### src/rtl/wgt_load_scheduler.sv
// wgt_load_scheduler: splits one input stream per tile into weight beats then IFM beats and frames the run
// Ports: start + cfg_* launch a run (cfg captured at start); s_valid/s_data/s_ready input stream;
// wgt_*/ifm_* registered beat feeds gated by the buffers' full flags; tile_done advances tiles;
// op_start/end_conv frame the run, busy/tile_idx report progress, err_cfg flags a weight count not a multiple of 3.
module wgt_load_scheduler #(
  parameter int DATA_W = 512,
  parameter int CNT_W = 16,
  parameter int TILE_W = 12
) (
  input  logic              clk,
  input  logic              rst,
  input  logic              start,
  input  logic [CNT_W-1:0]  cfg_wgt_words,
  input  logic [CNT_W-1:0]  cfg_ifm_words,
  input  logic [TILE_W-1:0] cfg_tiles,
  input  logic              s_valid,
  input  logic [DATA_W-1:0] s_data,
  output logic              s_ready,
  output logic              wgt_valid,
  output logic [DATA_W-1:0] wgt_data,
  input  logic              wgt_full,
  output logic              ifm_valid,
  output logic [DATA_W-1:0] ifm_data,
  input  logic              ifm_full,
  input  logic              tile_done,
  output logic              op_start,
  output logic              end_conv,
  output logic              busy,
  output logic [TILE_W-1:0] tile_idx,
  output logic              err_cfg
);
  typedef enum logic [2:0] {IDLE, START, WGT, IFM, WAIT, END} state_t;
  state_t state_q, first_ph, after_wgt;
  logic [CNT_W-1:0] wgt_words_q, ifm_words_q, cnt_q, cnt_inc;
  logic [TILE_W-1:0] tiles_q, tile_q;
  logic [DATA_W-1:0] wgt_data_q, ifm_data_q;
  logic wgt_valid_q, ifm_valid_q, op_start_q, end_conv_q, busy_q, err_cfg_q, hs, bad_cfg;
  // first_ph is where a tile begins once empty phases are skipped
  always_comb begin
    first_ph = wgt_words_q != '0 ? WGT : ifm_words_q != '0 ? IFM : WAIT;
    after_wgt = ifm_words_q != '0 ? IFM : WAIT;
    s_ready = (state_q == WGT && !wgt_full) || (state_q == IFM && !ifm_full);
    hs = s_valid && s_ready;
    cnt_inc = cnt_q + 1'b1;
    bad_cfg = cfg_wgt_words % CNT_W'(3) != '0;
  end
  always_ff @(posedge clk or posedge rst)
    if (rst) begin
      state_q <= IDLE;
      wgt_words_q <= '0;
      ifm_words_q <= '0;
      tiles_q <= '0;
      tile_q <= '0;
      cnt_q <= '0;
      wgt_data_q <= '0;
      ifm_data_q <= '0;
      wgt_valid_q <= 1'b0;
      ifm_valid_q <= 1'b0;
      op_start_q <= 1'b0;
      end_conv_q <= 1'b0;
      busy_q <= 1'b0;
      err_cfg_q <= 1'b0;
    end else begin
      op_start_q <= 1'b0;
      end_conv_q <= 1'b0;
      wgt_valid_q <= 1'b0;
      ifm_valid_q <= 1'b0;
      case (state_q)
        IDLE: if (start) begin
          err_cfg_q <= bad_cfg;
          if (!bad_cfg) begin
            wgt_words_q <= cfg_wgt_words;
            ifm_words_q <= cfg_ifm_words;
            tiles_q <= cfg_tiles;
            tile_q <= '0;
            cnt_q <= '0;
            busy_q <= 1'b1;
            state_q <= cfg_tiles == '0 ? END : START;
            op_start_q <= cfg_tiles != '0;
            end_conv_q <= cfg_tiles == '0;
          end
        end
        START: begin
          state_q <= first_ph;
          cnt_q <= '0;
        end
        WGT: if (hs) begin
          wgt_valid_q <= 1'b1;
          wgt_data_q <= s_data;
          cnt_q <= cnt_inc == wgt_words_q ? '0 : cnt_inc;
          if (cnt_inc == wgt_words_q) state_q <= after_wgt;
        end
        IFM: if (hs) begin
          ifm_valid_q <= 1'b1;
          ifm_data_q <= s_data;
          cnt_q <= cnt_inc == ifm_words_q ? '0 : cnt_inc;
          if (cnt_inc == ifm_words_q) state_q <= WAIT;
        end
        WAIT: if (tile_done) begin
          cnt_q <= '0;
          if (tile_q == tiles_q - 1'b1) begin
            state_q <= END;
            end_conv_q <= 1'b1;
          end else begin
            tile_q <= tile_q + 1'b1;
            state_q <= first_ph;
          end
        end
        END: begin
          state_q <= IDLE;
          busy_q <= 1'b0;
        end
        default: state_q <= IDLE;
      endcase
    end
  assign wgt_valid = wgt_valid_q;
  assign wgt_data = wgt_data_q;
  assign ifm_valid = ifm_valid_q;
  assign ifm_data = ifm_data_q;
  assign op_start = op_start_q;
  assign end_conv = end_conv_q;
  assign busy = busy_q;
  assign tile_idx = tile_q;
  assign err_cfg = err_cfg_q;
endmodule
### config.mk
export PLATFORM = asap7
export DESIGN_NAME = wgt_load_scheduler
export DESIGN_NICKNAME = d
export VERILOG_FILES = /design/src/rtl/wgt_load_scheduler.sv
export SDC_FILE = /design/constraint.sdc
export NUM_CORES = 2
export LEC_CHECK = 0
export CORE_MARGIN = 1.5
export CORE_UTILIZATION = 25
export CORNER = BC
export CTS_CLUSTER_SIZE = 20
export DETAILED_ROUTE_END_ITERATION = 7
export DONT_BUFFER_PORTS = 1
export SYNTH_ARGS = -nofsm -noshare
export SYNTH_HDL_FRONTEND = slang
export SYNTH_SLANG_ARGS = --single-unit
### constraint.sdc
# times in ps, capacitances in fF
create_clock -name clk -period 2340 [get_ports clk]
set_clock_uncertainty 20 [all_clocks]
set_input_delay 117 -clock clk [delete_from_list [all_inputs] [get_ports clk]]
set_output_delay 117 -clock clk [all_outputs]
set_load 0.5 [all_outputs]
==> results.md <==
- At the worst endpoint, the required time is 2390 ps.
- The die is 57.3 um wide.
- The internal power of the cells totals 2.26 mW.
- The maximum net fanout on the critical path is 91.
- In the synthesized netlist the dominant register cell turns out to be DFFASRHQNx1_ASAP7_75t_R.
- STA classifies the critical path startpoint as a flop.
- The flow ran to the end, and the final reports show no timing, DRC or antenna violations.
- The HPWL after detailed placement is between 20000 and 25000 um.
- Static timing analysis puts the maximum clock frequency at 1460 MHz.
- In the finished design, the share of the clock period the worst path needs comes to 0.294.
- The row count is 200.
- Dividing the detail-routed wire length by the instance count gives roughly 4.1 um.
- After detailed routing, the total wire length is 28700 um.
- The number of I/O pins is 1606.
- The worst path in the final design needs a cycle of ~690 ps, including I/O delays and setup.
- The power per cell area is 3850 nW/um^2.
- The core footprint is between 2000 and 3000 um^2.
- Setup repair after global routing left no endpoint under its margin.
- The first global-routing pass estimated 37400 um of wire.
- The number of failing hold endpoints at the final stage is 0.
- The netlist uses between 40 and 50 different library cells.
- Of the total power, the clock network draws 0.210.
- Buffers placed on the I/O ports in this run total 0.
- The vertical die dimension is 57.3 um.
- For the pin with the worst max-slew slack, the measured transition is 278 ps.
- The layout cell share with drive strength beyond 1 is 0.435.
- The leftover overflow at the end of global routing is 0.
- The capture point of the worst path is wgt_data[30].
- The synthesized netlist occupies a cell area of roughly 740 um^2.
- At the end of the flow, the number of nets in the layout was around 7k.
- The critical path class is reg -> reg.
- For this run, the number of standard cells in the final layout without fillers is 6961.
- The worst setup path is captured at a flop.
- The number of H-tree levels is 3.
- In this run the power spent charging and discharging nets is 1.02 mW.
- Of the synthesized area, sequential elements account for 0.568.
- The setup violation total in the final timing report is 0.
- The count of mapped cells out of synthesis is 5003.
- The antenna diode instance count is 0.
- The number of sinks handled by clock tree synthesis is 1105.
- In this run the critical register-to-register path is launched from state_q[0].
- The detailed-router iteration count before antenna repair is 4.
- Of the total power, combinational logic draws 0.363.
- After synthesis the netlist holds a flip-flop and latch count of between 1k and 1.5k.
- The TritonCTS buffer count is 72.
- The number of synthesis warnings is 1.
- In this run, post-CTS repair resized a total of 0 instances.
- The clock latency on the worst-skew pair is between 90 and 100 ps.
- The fraction of power spent switching nets is 0.310.
- After synthesis, the mean cell area works out to around 0.15 um^2.
- In this run the critical register-to-register path is captured at wgt_data[30].
- The CTS tree is built.
- The via count normalized by instance count is 7.65.
- For flop-to-flop paths, the worst setup slack is 1653 ps.
- The path category of the worst min-delay check is in -> async.
- The number of instances in the placed design is about 6.5k.
- The clock slew at the register clock pins of the worst setup and hold paths is 14 ps.
- The count of nets left with antenna violations once routing finished came out at 0.
- Entering global routing, the biggest net connects 127 pins.
- The total of max-cap violations is 0.
- Of all flip-flops after synthesis, the portion carrying an async set or reset was 1.00.
- The data arrival time of the critical path is about 740 ps.
- Of the total power, registers draw 0.427.
- The total track usage is 0.0995.
- The critical path starts at state_q[0].
- The relative slew slack is 0.132.
- The die covers 3280 um^2.
- The tree is rooted in a BUFx16f_ASAP7_75t_R.
- Routability-driven placement finished with a final weighted congestion of 0.654.
- For this design the static power due to leakage is 434 nW.
- Post-CTS timing repair inserted 0 buffers for setup.
- The setup TNS after final layout is 0 ps.
- The number of vias in the routed layout is 53.3k.
- The maximum VDD drop is 0.00231 V.
- The initial cell density of the core is 0.252.
- The number of buffers between clock root and the deepest sink is 4.
- The count of cells along the worst register-to-register path is 8.
- The number of violations reported at the end of detailed-routing iteration 0 is 1286.
- The number of global-route vias before repair came to 44.6k.
- The number of slew-limit violations in the final report is 0.
- From synthesis to final layout, the design area changed by 15.5%.
- For this run, design rule violations remaining after detail routing come to 0.
## layer usage
layer,global-route usage,wire length [um],vias to the layer above
M4,0.0928,6200,1300
M5,0.0391,2110,50
M3,0.188,12600,5277
M6,0.000613,43,16
M1,-,-,16700
M2,0.173,7670,29900
M7,0.00231,81,-
## cells in the final DEF, fill, tap and decap left out, drive strengths merged, types with 6 or more instances in the layout
master     synthesis  routed
BUF              261     503
OAI22              8       8
XNOR2             46      46
AND3              27      27
AND2              12      12
OAI21             21      21
NAND2             68      68
TIEHI              1    1105
OR3               39      39
OA21            1090    1090
INV             1093    1098
XOR2              21      21
AO32               7       7
OR2             1038    1038
OR5               16      16
OR4               25      25
AO22               6       6
NOR2              12      12
DFFASRHQN       1105    1105
OA211             14      14
AO21              27      27
AOI21             13      13
AND4              12      12
AO31               7       7
AOI211            10      10
## cells in the mapped netlist (2+ instances only)
| master | number | area [um^2] |
|---|---|---|
| AOI211x1_ASAP7_75t_R | 10 | 1.75 |
| OR5x1_ASAP7_75t_R | 16 | 1.87 |
| OR4x1_ASAP7_75t_R | 25 | 2.55 |
| AO22x1_ASAP7_75t_R | 4 | 0.525 |
| AO22x2_ASAP7_75t_R | 2 | 0.292 |
| NAND2x1_ASAP7_75t_R | 68 | 5.95 |
| BUFx3_ASAP7_75t_R | 8 | 0.700 |
| AOI21x1_ASAP7_75t_R | 13 | 1.52 |
| AO211x2_ASAP7_75t_R | 3 | 0.700 |
| XNOR2x1_ASAP7_75t_R | 3 | 0.525 |
| NOR3x1_ASAP7_75t_R | 2 | 0.321 |
| AND4x1_ASAP7_75t_R | 12 | 1.22 |
| OAI22x1_ASAP7_75t_R | 8 | 1.17 |
| DFFASRHQNx1_ASAP7_75t_R | 1105 | 419 |
| OA21x2_ASAP7_75t_R | 1090 | 111 |
| OAI21x1_ASAP7_75t_R | 21 | 2.45 |
| NAND3x1_ASAP7_75t_R | 2 | 0.321 |
| XOR2x2_ASAP7_75t_R | 21 | 3.37 |
| OR3x1_ASAP7_75t_R | 34 | 2.97 |
| AOI22x1_ASAP7_75t_R | 4 | 0.583 |
| XNOR2x2_ASAP7_75t_R | 43 | 6.90 |
| AND5x1_ASAP7_75t_R | 5 | 0.583 |
| BUFx6f_ASAP7_75t_R | 5 | 0.729 |
| AO221x1_ASAP7_75t_R | 3 | 0.437 |
| OR3x2_ASAP7_75t_R | 5 | 0.510 |
| OR2x2_ASAP7_75t_R | 1038 | 90.8 |
| OA211x2_ASAP7_75t_R | 14 | 1.63 |
| AO21x1_ASAP7_75t_R | 26 | 2.27 |
| OA31x2_ASAP7_75t_R | 3 | 0.656 |
| NOR2x1_ASAP7_75t_R | 11 | 0.962 |
| AO32x1_ASAP7_75t_R | 6 | 0.700 |
| AND3x1_ASAP7_75t_R | 26 | 2.27 |
| INVx1_ASAP7_75t_R | 1089 | 47.6 |
| AND2x2_ASAP7_75t_R | 12 | 1.05 |
| BUFx2_ASAP7_75t_R | 247 | 18.0 |
| AO31x2_ASAP7_75t_R | 7 | 1.63 |
## registers in the layout, indices dropped and copies added (netlist names)
signal,cells
err_cfg,1
end_conv,1
tiles_q,12
busy,1
wgt_valid,1
state_q,3
wgt_words_q,16
ifm_words_q,16
wgt_data,512
op_start,1
cnt_q,16
ifm_data,512
ifm_valid,1
tile_idx,12
## cells by family (layout without fill, tap and decap cells)
group,after synthesis,after routing,synth area share
compound gates,1217,1217,0.174
xor+xnor,67,67,0.0146
buf+inv,1354,1606,0.0916
flops,1105,1105,0.568
other cells,1,1105,0.0000593
simple gates,1259,1259,0.152
## power by group through the flow
stage                     logic [mW]  registers (mW)  clock network [mW]
after floorplan                0.945            1.49                   0
after CTS                       1.19            1.40               0.694
after global placement          1.16            1.41                   0
after global routing            1.25            1.41               0.713
final                           1.19            1.40               0.690
after detailed placement        1.16            1.42                   0
## how the worst min path moves through the flow
stage                      from       endpoint  slack [ps]  cells after the start
floorplan             cnt_q[12]      cnt_q[12]          20                      1
global placement      cnt_q[15]      cnt_q[15]          21                      1
detailed placement    cnt_q[15]      cnt_q[15]          22                      1
CTS                 s_data[351]  ifm_data[351]        0.01                      2
global route        s_data[416]  ifm_data[416]           8                      2
finish                      rst  ifm_data[263]           8                      1
## cell type report
type                            instances  area, um^2
Fill cell                           12600        2080
Clock buffer                           88        32.5
Tie cell                             1105        48.3
Tap cell                              602        17.6
Inverter                             1093        48.1
Multi-Input combinational cell       2543         251
Sequential cell                      1105         419
Clock inverter                         10        2.43
Timing Repair Buffer                  415        32.7
## repair_timing
action / CTS / global route
hold buffers: 364 / 0
hold endpoints to repair: 504 / 0
setup endpoints to repair: 0 / 0
## through the flow
stage               utilization  power [mW]  setup WS (ps)  hold slack, ps  instance area [um^2]
floorplan                     -        2.44           62.7            19.7                   785
global placement          0.269        2.57           1714            21.4                   788
detailed placement        0.269        2.58           1712            21.6                   789
CTS                       0.290        3.29           1721          0.0129                   850
global route              0.290        3.37           1656            7.75                   851
finish                    0.290        3.28           1653            7.83                   851
## worst max-delay path, cell delays in order, from the launching register on
cell                     delay [ps]
DFFASRHQNx1_ASAP7_75t_R          81
INVx1_ASAP7_75t_R                25
OR5x2_ASAP7_75t_R                74
INVx3_ASAP7_75t_R                52
BUFx3_ASAP7_75t_R                50
BUFx6f_ASAP7_75t_R               37
BUFx3_ASAP7_75t_R                61
BUFx3_ASAP7_75t_R                53
OA21x2_ASAP7_75t_R               36
Note: power is estimated with default switching activity, not from simulation.
